## config.mk

```make
export PLATFORM = asap7
export DESIGN_NAME = seq_multiplier_4
export DESIGN_NICKNAME = d
export VERILOG_FILES = /design/src/rtl/seq_multiplier_4.sv
export SDC_FILE = /design/constraint.sdc
export NUM_CORES = 1
export LEC_CHECK = 0
export BUFFER_PORTS_ARGS = -buffer_cell BUFx2_ASAP7_75t_R
export CORE_ASPECT_RATIO = 1.5
export CORE_MARGIN = 1.2
export CORE_UTILIZATION = 35
export CORNER = BC
export CTS_BUF_LIST = BUFx16f_ASAP7_75t_R
export CTS_CLUSTER_DIAMETER = 10
export DETAILED_ROUTE_END_ITERATION = 7
export MAX_ROUTING_LAYER = M5
export PLACE_DENSITY = 0.55
export SLEW_MARGIN = 25
export SYNTH_ARGS = -nofsm -noshare
export SYNTH_HDL_FRONTEND = slang
export SYNTH_HIERARCHICAL = 1
export SYNTH_MINIMUM_KEEP_SIZE = 0
export SYNTH_SLANG_ARGS = --single-unit
```

## constraint.sdc

```tcl
# times in ps, capacitances in fF
create_clock -name clk -period 280 [get_ports clk]
set_input_delay 14 -clock clk [delete_from_list [all_inputs] [get_ports clk]]
set_output_delay 14 -clock clk [all_outputs]
set_load 10 [all_outputs]
```

## src/rtl/seq_multiplier_4.sv

```systemverilog
// Sequential 4x4 unsigned shift-add multiplier built around one 4-bit ripple adder.
// One add-and-shift per clock; start/busy/done handshake; registered outputs only.

// 4-bit ripple-carry adder used as the multiplier datapath.
module full_adder_4 (
  input  logic [3:0] a,
  input  logic [3:0] b,
  input  logic       carry_in,
  output logic [3:0] sum,
  output logic       carry_out
);

  logic [4:0] carry;

  assign carry[0] = carry_in;

  // One full-adder cell per bit, carry rippling upward.
  for (genvar i = 0; i < 4; i++) begin : g_bit
    assign sum[i]     = a[i] ^ b[i] ^ carry[i];
    assign carry[i+1] = (a[i] & b[i]) | (carry[i] & (a[i] ^ b[i]));
  end

  assign carry_out = carry[4];

endmodule

module seq_multiplier_4 #(
  parameter int unsigned WIDTH = 4
) (
  input  logic                 clk,
  input  logic                 rst_n,
  input  logic                 start,
  input  logic [WIDTH-1:0]     multiplicand,
  input  logic [WIDTH-1:0]     multiplier,
  output logic                 busy,
  output logic                 done,
  output logic [2*WIDTH-1:0]   product
);

  localparam int unsigned PW = 2 * WIDTH;
  localparam int unsigned CW = 2;

  // The datapath is a single 4-bit adder; any other width cannot be built.
  if (WIDTH != 4) begin : g_width_check
    $error("seq_multiplier_4: WIDTH must be 4");
  end

  typedef enum logic [1:0] {
    IDLE = 2'd0,
    CALC = 2'd1,
    DONE = 2'd2
  } state_t;

  state_t             state, state_nxt;
  logic [WIDTH-1:0]   a_reg, a_nxt;
  logic [WIDTH-1:0]   p_hi, p_hi_nxt;
  logic [WIDTH-1:0]   q_reg, q_nxt;
  logic [CW-1:0]      count, count_nxt;
  logic [PW-1:0]      product_nxt;

  logic [WIDTH-1:0]   add_b;
  logic [WIDTH-1:0]   add_sum;
  logic               add_co;
  logic [PW-1:0]      shifted;

  // Multiplicand is gated by the current multiplier LSB; the adder is always in the path.
  assign add_b = q_reg[0] ? a_reg : WIDTH'(0);

  full_adder_4 u_adder (
    .a         (p_hi),
    .b         (add_b),
    .carry_in  (1'b0),
    .sum       (add_sum),
    .carry_out (add_co)
  );

  // 9-bit right shift of {carry, sum, Q} dropping the consumed multiplier bit.
  assign shifted = {add_co, add_sum, q_reg[WIDTH-1:1]};

  // State, datapath and output registers.
  always_ff @(posedge clk or negedge rst_n) begin
    if (!rst_n) begin
      state   <= IDLE;
      a_reg   <= '0;
      p_hi    <= '0;
      q_reg   <= '0;
      count   <= '0;
      product <= '0;
      busy    <= 1'b0;
      done    <= 1'b0;
    end else begin
      state   <= state_nxt;
      a_reg   <= a_nxt;
      p_hi    <= p_hi_nxt;
      q_reg   <= q_nxt;
      count   <= count_nxt;
      product <= product_nxt;
      busy    <= (state_nxt == CALC);
      done    <= (state_nxt == DONE);
    end
  end

  // Next-state and datapath update; operands are loaded only on an accepted start.
  always_comb begin
    state_nxt   = state;
    a_nxt       = a_reg;
    p_hi_nxt    = p_hi;
    q_nxt       = q_reg;
    count_nxt   = count;
    product_nxt = product;

    unique case (state)
      IDLE, DONE: begin
        if (start) begin
          state_nxt = CALC;
          a_nxt     = multiplicand;
          q_nxt     = multiplier;
          p_hi_nxt  = '0;
          count_nxt = '0;
        end else begin
          state_nxt = IDLE;
        end
      end
      CALC: begin
        p_hi_nxt  = shifted[PW-1:WIDTH];
        q_nxt     = shifted[WIDTH-1:0];
        count_nxt = count + CW'(1);
        if (count == CW'(3)) begin
          state_nxt   = DONE;
          product_nxt = shifted;
        end
      end
      default: state_nxt = IDLE;
    endcase
  end

endmodule

```

Yosys cells after proc, flatten, opt, wreduce, memory -nomap -nowiden
Cells that the tools add are included.

Bits in registers: 26. Output and inout bits: 10.

$add $sub $neg: 1. Reductions and logical operators: 6. Muxes and demuxes: 10. Bitwise logic cells: 17. Eq/ne operators: 6.

Operators by type and width (number): $pmux W4 S2 (2); $mux W4 (3); $pmux W2 S2 (2); $and A1 B1 Y1 (7); $xor A1 B1 Y1 (7); $eq A2 B2 Y1 const B (3); $reduce_and A2 Y1 (3); $eq A2 B1 Y1 const B (2); $mux W2 (2); $or A1 B1 Y1 (3); $add A2 B1 Y2 const B (1); $logic_not A2 Y1 (1); $ne A2 B2 Y1 const B (1); $reduce_bool A2 Y1 (1); $reduce_or A2 Y1 (1); $mux W1 (1).

Longest topological paths before layout
Gate-level depths: netlist (run 1).

Word-level depth: 9. Gate-level depth with buffers: 12. Mapped depth without buffers: 12.

By module
Netlist (run 1), hierarchy kept.

By module, submodules not included: seq_multiplier_4 (sequential area each 9.098 um2, cells each 129, area each 18.094 um2, times used 1); full_adder_4 (sequential area each 0.000 um2, cells each 12, area each 1.400 um2, times used 1).

Worst setup path after synthesis (run 1)
No wires, ideal clock.

Path type: register -> register. From: reg q_reg[0]. To: reg p_hi[2]. Data arrival time: 254.4 ps. Clock period less this slack: 269.2 ps. Path buffers: 0. Cell stages (with the launch flop): 13. Setup slack: 10.8 ps. Required time: 265.2 ps. Setup time: 14.8 ps. Cells stage by stage: DFFASRHQNx1 NOR2x1 FAx1 INVx3 FAx1 INVx3 FAx1 INVx3 FAx1 INVx3 AND2x2 AO21x1 AO21x1.

Word-level cells in the longest chain between the ends: 8. Elaborated cells between the ends (all ways): 13. Those cells by class: mux: 2; bitwise: 11.

RTL lines: from (decl) (line 57) `logic [WIDTH-1:0] q_reg, q_nxt;`; from (signal assigned) (line 95) `q_reg <= q_nxt;`; $mux W4 (line 67) `assign add_b = q_reg[0] ? a_reg : WIDTH'(0);`; via add_b[0] (line 61) `logic [WIDTH-1:0] add_b;`; $and A1 B1 Y1 (2 in a row) (line 20) `assign carry[i+1] = (a[i] & b[i]) | (carry[i] & (a[i] ^ b[i]));`; $or A1 B1 Y1 (line 20); $and A1 B1 Y1 (line 20); $or A1 B1 Y1 (line 20); $xor A1 B1 Y1 (line 19) `assign sum[i] = a[i] ^ b[i] ^ carry[i];`; via add_sum[3] (line 62) `logic [WIDTH-1:0] add_sum;`; $pmux W4 S2 (line 112) `unique case (state)`; to (signal assigned) (line 94) `p_hi <= p_hi_nxt;`; to (decl) (line 56) `logic [WIDTH-1:0] p_hi, p_hi_nxt;`.

The timed path passes the listed nets, and every way through them passes these cells. A chain may end at the register's enable or synchronous reset.

Worst setup path after layout (run 1)
From: reg a_reg[0]. To: reg p_hi[2].

Word-level cells in the longest chain between the ends: 8.

RTL lines: from (decl) (line 55) `logic [WIDTH-1:0] a_reg, a_nxt;`; from (signal assigned) (line 93) `a_reg <= a_nxt;`; $mux W4 (line 67); via add_b[0] (line 61); $and A1 B1 Y1 (2 in a row) (line 20); $or A1 B1 Y1 (line 20); $and A1 B1 Y1 (line 20); $or A1 B1 Y1 (line 20); $xor A1 B1 Y1 (line 19); via add_sum[3] (line 62); $pmux W4 S2 (line 112).

The timed path passes the listed nets, and every way through them passes these cells.

==> run summary, run 1 <==
Crit. Startpoint: a_reg[0]
vias: 1306
share of the synthesized area in the top cell type: 0.467
ys async rst share: 1.00
Area Growth Syn to Fin: 27.5%
Lkg Pwr: 11.7 nW
Die Ht: 11.5 um
hold slack final: 8.11 ps
antenna viol nets, final: 0
WP data arrival: 277 ps
area occupied by multi-input gates: 8.19 um2
Yosys warnings: 33
number of buffers created by CTS: 3
NumNets Final: 205
# port buffers: 20
CP Class: flip-flop to flip-flop
Post-Route WL: 348 um
Critical path buffers and inverters: 4
Critical Path RT: 295 ps
post-synthesis register bit count: 24
Post-CTS Setup Bufs: 0
relative slew slack: 0.692
Fmax: 3.81 GHz
most common cell in the synthesized netlist: DFFASRHQNx1
setup TNS: 0 ps
first-pass GRT wire length: 593 um
top post-synthesis cells by count: DFFASRHQNx1, INVx1, NAND2x1, AO21x1
Final Max Slew Viols: 0
Worst setup SP type: flip-flop
Worst-Margin Slew: 98.7 ps
CP max FO: 2
clock buffer depth: 2
Worst path slowest cell: DFFASRHQNx1
Die X: 8.49 um
clk_skew: 1.94 ps
Total GRT Usage: 0.0621
Largest stage delay, worst path: 45 ps
routed len/inst: 1.37 um
DRT iter0 DRCs: 36
critical path, cell by cell: NOR2x1 > FAx1 > INVx3 > FAx1 > INVx3 > FAx1 > INVx3 > FAx1 > INVx3 > AND2x2 > AO21x1 > AO21x1
Mapped Area: 19.5 um2
max reg flops: 8
FILL cells: 278
Initial Util: 0.362
RSZ-0062 raised after global routing: false
GP Congestion: 0.522
number of global-route vias before repair: 1334
Worst path top cell family by delay: adder cells
die footprint: 98.0 um2
M2 wire length: 131 um
H-tree levels: 1
Synth cell types: 26
Cells after Synth: 141
min Tclk post-route: 262 ps
DP Wirelength: 260 um
CTS root buffer: BUFx16f
worst skew pair latency: 29 ps
WL M3: 182 um
dominant cell type by area after synthesis: DFFASRHQNx1
Peak supply drop: 5.88 mV
Worst setup EP type: flip-flop
worst min path class: input pin to asynchronous set/reset pin
Final period util: 0.937
GRT overflow: 0
synth top area cells: DFFASRHQNx1, NAND2x1, AO21x1
drt first pass iters: 2
MaxCap Viol Count: 0
Ports: 21
final core occ: 0.461
Clock Pin Slew Worst Setup and Hold Paths: 8 ps
Main synth FF type: DFFASRHQNx1
Largest Register: product
outcome: finished, final reports clean
M4 Wirelength: 21 um
Pwr per Cell Area: 38100 mW/mm2
register area share after synthesis: 0.467
area post-placement: 23.5 um2
layout cell share with drive strength beyond 1: 0.330
Cell Rows: 33
Num Clock Sinks: 24
largest net degree at the start of global routing: 25
register area: 9.10 um2
CTS tree: done
# DRC: 0
core area: 53.9 um2
final setup violation count: 0
vias per inst: 5.14
Final Hold Viols: 0
Avg Inst Size Synth: 0.138 um2
Design Area, Final: 24.9 um2
reg-to-reg startpoint: a_reg[0]
diode count: 0
## per-layer routing
layer,track usage,vias up,part of all wire
M1,-,513,-
M2,0.0967,737,0.38
M3,0.101,44,0.52
M4,0.0122,12,0.060
M5,0.0207,0,0.034
M6,-,0,0
M7,-,-,0
## placed cells by master, fill, tap and decap left out
master,count
AND2x2,7
AO21x2,4
TIEHIx1,24
OR2x2,1
BUFx2,25
AO32x1,3
OA211x2,5
XOR2x2,1
NOR2x1,7
DFFASRHQNx1,24
AO21x1,10
AND4x1,8
AOI21x1,4
OR3x1,3
BUFx3,3
OA21x2,4
INVx4,1
NAND2x1,14
OAI21x1,2
INVx3,8
AND3x1,2
OR4x1,1
TIELOx1,1
FAx1,4
BUFx16f,3
INVx1,19
## per-stage QoR
stage                     cells  total power, mW  setup slack, ps
after global placement      246            0.801             22.4
final                       254            0.948             17.7
after CTS                   254            0.954             16.0
after floorplan             164            0.743             10.8
after detailed placement    246            0.807             18.1
after global routing        254            0.982             6.70
## worst register-to-register path, stage by stage (launching register included)
cell and delay (ps):
DFFASRHQNx1 45, NOR2x1 15, FAx1 27, INVx3 8
FAx1 22, INVx3 8, FAx1 22, INVx3 8
FAx1 44, INVx3 10, AND2x2 15, AO21x1 11
AO21x1 13
## where the power goes
group	total (mW)	internal, mW	switching (mW)
combinational	0.532	0.224	0.307
clock	0.144	0.0980	0.0464
sequential	0.272	0.221	0.0512
total	0.948	0.543	0.405
## cells by family after synthesis
kind of cell | Yosys count | synth area share
simple gates | 43 | 0.200
buf+inv | 35 | 0.108
compound gates | 32 | 0.171
flops | 24 | 0.467
fa+ha+maj | 4 | 0.0419
other cells | 2 | 0.00449
xor+xnor | 1 | 0.00823
## worst paths after layout
path | slack, ps | to | cells past startpoint
max in group asynchronous | 256 | q_reg[0] | 2
min in group clk | 10 | count[0] | 3
worst max register to register | 18 | p_hi[2] | 12
worst min register to register | 40 | product[1] | 1
worst max-delay path | 18 | p_hi[2] | 12
worst min-delay path | 8 | q_reg[3] | 2
## cell type report
| class | count | share of cell area |
|---|---|---|
| Timing Repair Buffer | 28 | 0.0839 |
| Tap cell | 66 | 0.0774 |
| Tie cell | 25 | 0.0440 |
| Inverter | 28 | 0.0604 |
| Sequential cell | 24 | 0.366 |
| Clock buffer | 3 | 0.0387 |
| Multi-Input combinational cell | 80 | 0.330 |
## repair_timing
action,in CTS,in global routing
hold buffers,5,0
gates resized for setup,0,0
hold endpoints to repair,28,0
(Power assumes the default switching activity.)
==> run 2, diff against run 1 <==
--- a/config.mk
+++ b/config.mk
@@ -10,7 +10,7 @@
 export CORE_MARGIN = 1.2
 export CORE_UTILIZATION = 35
 export CORNER = BC
-export CTS_BUF_LIST = BUFx16f_ASAP7_75t_R
+export CTS_BUF_LIST = BUFx4_ASAP7_75t_R BUFx8_ASAP7_75t_R
 export CTS_CLUSTER_DIAMETER = 10
 export DETAILED_ROUTE_END_ITERATION = 7
 export MAX_ROUTING_LAYER = M5
==> run 2 against run 1 <==
Non-clock buffer count up 6. Worst setup slack worse by 2.1 ps. Clock power down 55%. Register-to-register slack worse by 2 ps. Flip-flop and latch count unchanged. Clock skew up 0.21 ps. Sequential power about the same. Via count up 3.3%. Sequential share of layout area up 0.32 points. Final area down 0.88%. Highest routed layer unchanged. Maximum frequency down 0.80%. Clock-buffer cell count unchanged.
==> run summary, run 2 (same netlist as run 1, synthesis figures left out) <==
critical path, cell by cell: NOR2x1 > FAx1 > INVx3 > FAx1 > INVx3 > FAx1 > INVx3 > FAx1 > INVx3 > AND2x2 > AO21x1 > AO21x1
Largest stage delay, worst path: 48 ps (+3 ps)
number of global-route vias before repair: 1344 (+0.75%)
M4 Wirelength: 21 um (unchanged)
layout cell share with drive strength beyond 1: 0.351 (+0.0207)
GRT overflow: 0 (unchanged)
drt first pass iters: 2 (unchanged)
setup TNS: 0 ps (unchanged)
max reg flops: 8 (unchanged)
Final Hold Viols: 0 (unchanged)
antenna viol nets, final: 0 (unchanged)
# port buffers: 20 (unchanged)
Pwr Total: 0.868 mW (-8.4%)
reg2reg setup slack: 16 ps (-2 ps)
Die Ht: 11.5 um (unchanged)
relative slew slack: 0.696 (+0.00449)
GP Congestion: 0.522 (unchanged)
CTS tree: done
CTS root buffer: BUFx4
Worst path slowest cell: DFFASRHQNx1
MaxCap Viol Count: 0 (unchanged)
Clock Pin Slew Worst Setup and Hold Paths: 18 ps (+10 ps)
final setup violation count: 0 (unchanged)
Initial Util: 0.362 (unchanged)
WL M3: 187 um (+2.7%)
Peak supply drop: 4.02 mV (-32%)
Fmax: 3.78 GHz (-0.80%)
Worst setup SP type: flip-flop
Final period util: 0.944 (+0.00752)
M2 wire length: 132 um (+0.76%)
vias per inst: 5.19 (+0.91%)
WP data arrival: 292 ps (+15 ps)
Total GRT Usage: 0.0614 (-0.000772)
most common cell after layout, fill and taps aside: BUFx2
NumNets Final: 211 (+2.9%)
core area: 53.9 um2 (unchanged)
routing usage on M3: 0.103 (+0.00219)
DP Wirelength: 260 um (unchanged)
DRT iter0 DRCs: 8 (-78%)
Die X: 8.49 um (unchanged)
die footprint: 98.0 um2 (unchanged)
worst skew pair latency: 40 ps (+11 ps)
clock buffer depth: 2 (unchanged)
Final Max Slew Viols: 0 (unchanged)
vias: 1349 (+3.3%)
Pwr per Cell Area: 35200 mW/mm2 (-7.6%)
CP Class: flip-flop to flip-flop
Critical Path RT: 307 ps (+13 ps)
gr busiest metal: M3
CP max FO: 2 (unchanged)
Worst path top cell family by delay: adder cells
Worst setup EP type: flip-flop
H-tree levels: 1 (unchanged)
first-pass GRT wire length: 591 um (-0.34%)
Num Clock Sinks: 24 (unchanged)
Lkg Pwr: 11.2 nW (-4.2%)
RSZ-0062 raised after global routing: false
diode count: 0 (unchanged)
clk_skew: 2.15 ps (+0.211 ps)
Cell Rows: 33 (unchanged)
GRT M2 Usage: 0.0951 (-0.00159)
# DRC: 0 (unchanged)
number of buffers created by CTS: 3 (unchanged)
Post-CTS Setup Bufs: 0 (unchanged)
most frequent cells in the layout: BUFx2, DFFASRHQNx1, TIEHIx1
M4 global-route usage: 0.0122 (unchanged)
Largest Register: product
Post-Route WL: 350 um (+0.57%)
routed len/inst: 1.35 um (-1.7%)
outcome: finished, final reports clean
largest net degree at the start of global routing: 25 (unchanged)
Ports: 21 (unchanged)
Worst-Margin Slew: 97.3 ps (-1.44 ps)
Critical path buffers and inverters: 4 (unchanged)
Area Growth Syn to Fin: 26.4%
min Tclk post-route: 264 ps (+2.11 ps)
worst min path class: input pin to flip-flop
run 2: worst min-delay path, delay by kind of cell:
family / cells / cell delay, ps
and+or+nand+nor: 2 / 13
buffers and inverters: 1 / 11
AOI/OAI and AO/OA: 1 / 17
run 2: final cells by class:
| cell class | count | area (um2) |
|---|---|---|
| clock buffer | 3 | 0.306 |
| fill | 279 | 29.2 |
| inverter | 28 | 1.50 |
| multi-input combinational | 80 | 8.19 |
| sequential | 24 | 9.10 |
| tap | 66 | 1.92 |
| tie | 25 | 1.09 |
| timing repair buffer | 34 | 2.52 |
run 2: timing repair:
item,in CTS,in global routing
hold buffers,11,0
gates resized for setup,0,0
endpoints found under the hold margin,29,0
run 2: routing by layer:
metal | vias up | part of all wire
M1 | 525 | -
M2 | 773 | 0.38
M3 | 39 | 0.53
M4 | 12 | 0.060
M5 | 0 | 0.026
M6 | 0 | 0
M7 | - | 0
run 2: worst paths after layout:
| kind | from | end | cells after the start |
|---|---|---|---|
| setup / recovery | a_reg[0] | p_hi[2] | 12 |
| hold / removal | multiplier[3] | q_reg[3] | 4 |
| setup reg to reg | a_reg[0] | p_hi[2] | 12 |
| hold reg to reg | product[1] | product[1] | 1 |
| max in group asynchronous | rst_n | a_reg[3] | 3 |
| min in group asynchronous | rst_n | q_reg[3] | 3 |
run 2: through the flow:
stage                     area, um2   util  cells  setup slack [ps]  hold slack, ps
after global routing           24.6  0.457    260              5.88            1.14
after global placement         23.5  0.437    246              22.4            27.8
final                          24.6  0.457    260              15.6            1.60
after floorplan                20.5      -    164              10.8           -2.90
after detailed placement       23.5  0.437    246              18.1            28.2
after CTS                      24.6  0.457    260              14.6           0.872
run 2: power breakdown:
| part | switching (mW) | total (mW) | internal (mW) |
|---|---|---|---|
| clock | 0.0381 | 0.0642 | 0.0260 |
| combinational | 0.308 | 0.534 | 0.226 |
| sequential | 0.0513 | 0.270 | 0.219 |
| total | 0.397 | 0.868 | 0.470 |
==> run 3, diff against run 2 <==
--- a/config.mk
+++ b/config.mk
@@ -8,13 +8,13 @@
 export BUFFER_PORTS_ARGS = -buffer_cell BUFx2_ASAP7_75t_R
 export CORE_ASPECT_RATIO = 1.5
 export CORE_MARGIN = 1.2
-export CORE_UTILIZATION = 35
+export CORE_UTILIZATION = 40
 export CORNER = BC
 export CTS_BUF_LIST = BUFx4_ASAP7_75t_R BUFx8_ASAP7_75t_R
 export CTS_CLUSTER_DIAMETER = 10
 export DETAILED_ROUTE_END_ITERATION = 7
 export MAX_ROUTING_LAYER = M5
-export PLACE_DENSITY = 0.55
+export PLACE_DENSITY = 0.61
 export SLEW_MARGIN = 25
 export SYNTH_ARGS = -nofsm -noshare
 export SYNTH_HDL_FRONTEND = slang
==> constraint.sdc (replaced) <==
# times in ps, capacitances in fF
create_clock -name clk -period 280 [get_ports clk]
set_input_delay 28 -clock clk [delete_from_list [all_inputs] [get_ports clk]]
set_output_delay 28 -clock clk [all_outputs]
set_load 10 [all_outputs]
==> run 3 against run 2 <==
Flip-flop and latch count is the same. Maximum frequency about the same. Combinational power barely moved. Global-route usage up 0.36 points. Sequential share of layout area grew 0.58 points. Critical path type unchanged. Clock-buffer cell count up 1. Utilization up 5.9 points. Hold slack improved by 6.2 ps. Worst setup slack got worse by 0.23 ps. Highest routed layer unchanged. Non-clock buffer count decreased by 6.
==> run summary, run 3 (same netlist as run 1, synthesis figures left out) <==
Worst-Margin Slew: 95.9 ps (-1.36 ps)
Final Hold Viols: 0 (unchanged)
reg2reg setup slack: 15 ps (about the same)
register area: 9.10 um2 (unchanged)
Post-CTS Hold Fix Bufs: 4 (-7)
max reg flops: 8 (unchanged)
clk_skew: 2.10 ps (-0.0497 ps)
Worst setup EP type: flip-flop
Clock Pin Slew Worst Setup and Hold Paths: 19 ps (about the same)
Non-Filler Instances: 251 (-3.5%)
outcome: finished, final reports clean
# port buffers: 20 (unchanged)
DRT iter0 DRCs: 34 (+26)
Worst setup SP type: flip-flop
vias: 1302 (-3.5%)
cts repair resizes: 0 (unchanged)
diode count: 0 (unchanged)
MaxCap Viol Count: 0 (unchanged)
CTS root buffer: BUFx4
Post-Route WL: 335 um (-4.3%)
hold slack final: 7.82 ps (+6.22 ps)
Die Ht: 10.9 um (-5.1%)
worst skew pair latency: 40 ps (about the same)
die footprint: 88.7 um2 (-9.5%)
relative slew slack: 0.700 (+0.00424)
number of buffers created by CTS: 3 (unchanged)
vias per inst: 5.19 (about the same)
min Tclk post-route: 265 ps (+0.232 ps)
NumNets Final: 205 (-2.8%)
Post-CTS Setup Bufs: 0 (unchanged)
worst min path class: input pin to asynchronous set/reset pin
routed len/inst: 1.33 um (-0.85%)
Die X: 8.10 um (-4.6%)
Ports: 21 (unchanged)
Final period util: 0.945 (about the same)
Largest stage delay, worst path: 49 ps (about the same)
first-pass GRT wire length: 594 um (+0.51%)
Area Growth Syn to Fin: 24.5%
critical path, cell by cell: NOR2x1 > FAx1 > INVx3 > FAx1 > INVx3 > FAx1 > INVx3 > FAx1 > INVx3 > AND2x2 > AO21x1 > AO21x1
most frequent cells in the layout: BUFx2, DFFASRHQNx1, TIEHIx1
Lkg Pwr: 11.1 nW (-0.97%)
Worst path top cell family by delay: adder cells
Cell Rows: 31 (-6.1%)
Initial Util: 0.415 (+0.0530)
Critical Path RT: 309 ps (about the same)
clock buffer depth: 2 (unchanged)
Final Max Slew Viols: 0 (unchanged)
CTS tree: done
H-tree levels: 1 (unchanged)
area post-placement: 23.4 um2 (-0.50%)
Fmax: 3.78 GHz (about the same)
Total GRT Usage: 0.0650 (+0.00364)
CP Class: flip-flop to flip-flop
Worst path slowest cell: DFFASRHQNx1
Peak supply drop: 13.6 mV (+240%)
final setup violation count: 0 (unchanged)
Placed Cells: 242 (-1.6%)
drt first pass iters: 2 (unchanged)
Num Clock Sinks: 24 (unchanged)
layout cell share with drive strength beyond 1: 0.333 (-0.0172)
number of global-route vias before repair: 1382 (+2.8%)
antenna viol nets, final: 0 (unchanged)
Critical path buffers and inverters: 4 (unchanged)
CP max FO: 2 (unchanged)
# DRC: 0 (unchanged)
RSZ-0062 raised after global routing: false
Design Area, Final: 24.3 um2 (-1.5%)
setup TNS: 0 ps (unchanged)
GRT overflow: 0 (unchanged)
area occupied by multi-input gates: 8.19 um2 (unchanged)
FILL cells: 272 (-2.5%)
GP Congestion: 0.479 (-8.2%)
WP data arrival: 293 ps (+2 ps)
most common cell after layout, fill and taps aside: BUFx2
core area: 47.0 um2 (-13%)
Pwr per Cell Area: 36400 mW/mm2 (+3.4%)
largest net degree at the start of global routing: 25 (unchanged)
Largest Register: product
DP Wirelength: 261 um (+0.46%)
-- run 3: final cells by class --
| cell class | count | area share |
|---|---|---|
| Inverter | 28 | 0.0619 |
| Tie cell | 25 | 0.0451 |
| Sequential cell | 24 | 0.375 |
| Multi-Input combinational cell | 80 | 0.338 |
| Tap cell | 62 | 0.0745 |
| Clock buffer | 4 | 0.0198 |
| Timing Repair Buffer | 28 | 0.0859 |
-- run 3: worst register-to-register path, stage by stage, from the launching register on --
cell	delay [ps]
DFFASRHQNx1	49
NOR2x1	15
FAx1	26
INVx3	8
FAx1	22
INVx3	8
FAx1	22
INVx3	8
FAx1	45
INVx3	10
AND2x2	16
AO21x1	11
AO21x1	13
-- run 3: final timing paths --
| check | start | endpoint | cells past startpoint |
|---|---|---|---|
| min in group clk | start | count[0] | 3 |
| worst min register to register | product[1] | product[1] | 1 |
| max in group asynchronous | rst_n | p_hi[1] | 2 |
| worst min-delay path | rst_n | q_reg[3] | 2 |
| worst max register to register | a_reg[0] | p_hi[2] | 12 |
| worst max-delay path | a_reg[0] | p_hi[2] | 12 |
-- run 3: metrics by stage --
step                      power, mW  setup slack [ps]   util
after floorplan               0.743              10.8      -
after global placement        0.800              22.8  0.498
after detailed placement      0.808              17.5  0.498
after CTS                     0.890              15.7  0.515
after global routing          0.918              7.12  0.516
final                         0.883              15.4  0.516
-- run 3: where the power goes --
group          leakage (nW)  internal (mW)  switching (mW)
Sequential             2.78          0.219          0.0504
Clock                 0.381         0.0419          0.0394
Combinational          7.96          0.224           0.309
-- run 3: layer usage --
layer / routed length, um / vias up / global-route usage
M1: - / 514 / -
M2: 119 / 718 / 0.102
M3: 182 / 54 / 0.109
M4: 19 / 16 / 0.0114
M5: 13 / 0 / 0.0192
M6: 0 / 0 / -
M7: 0 / - / -
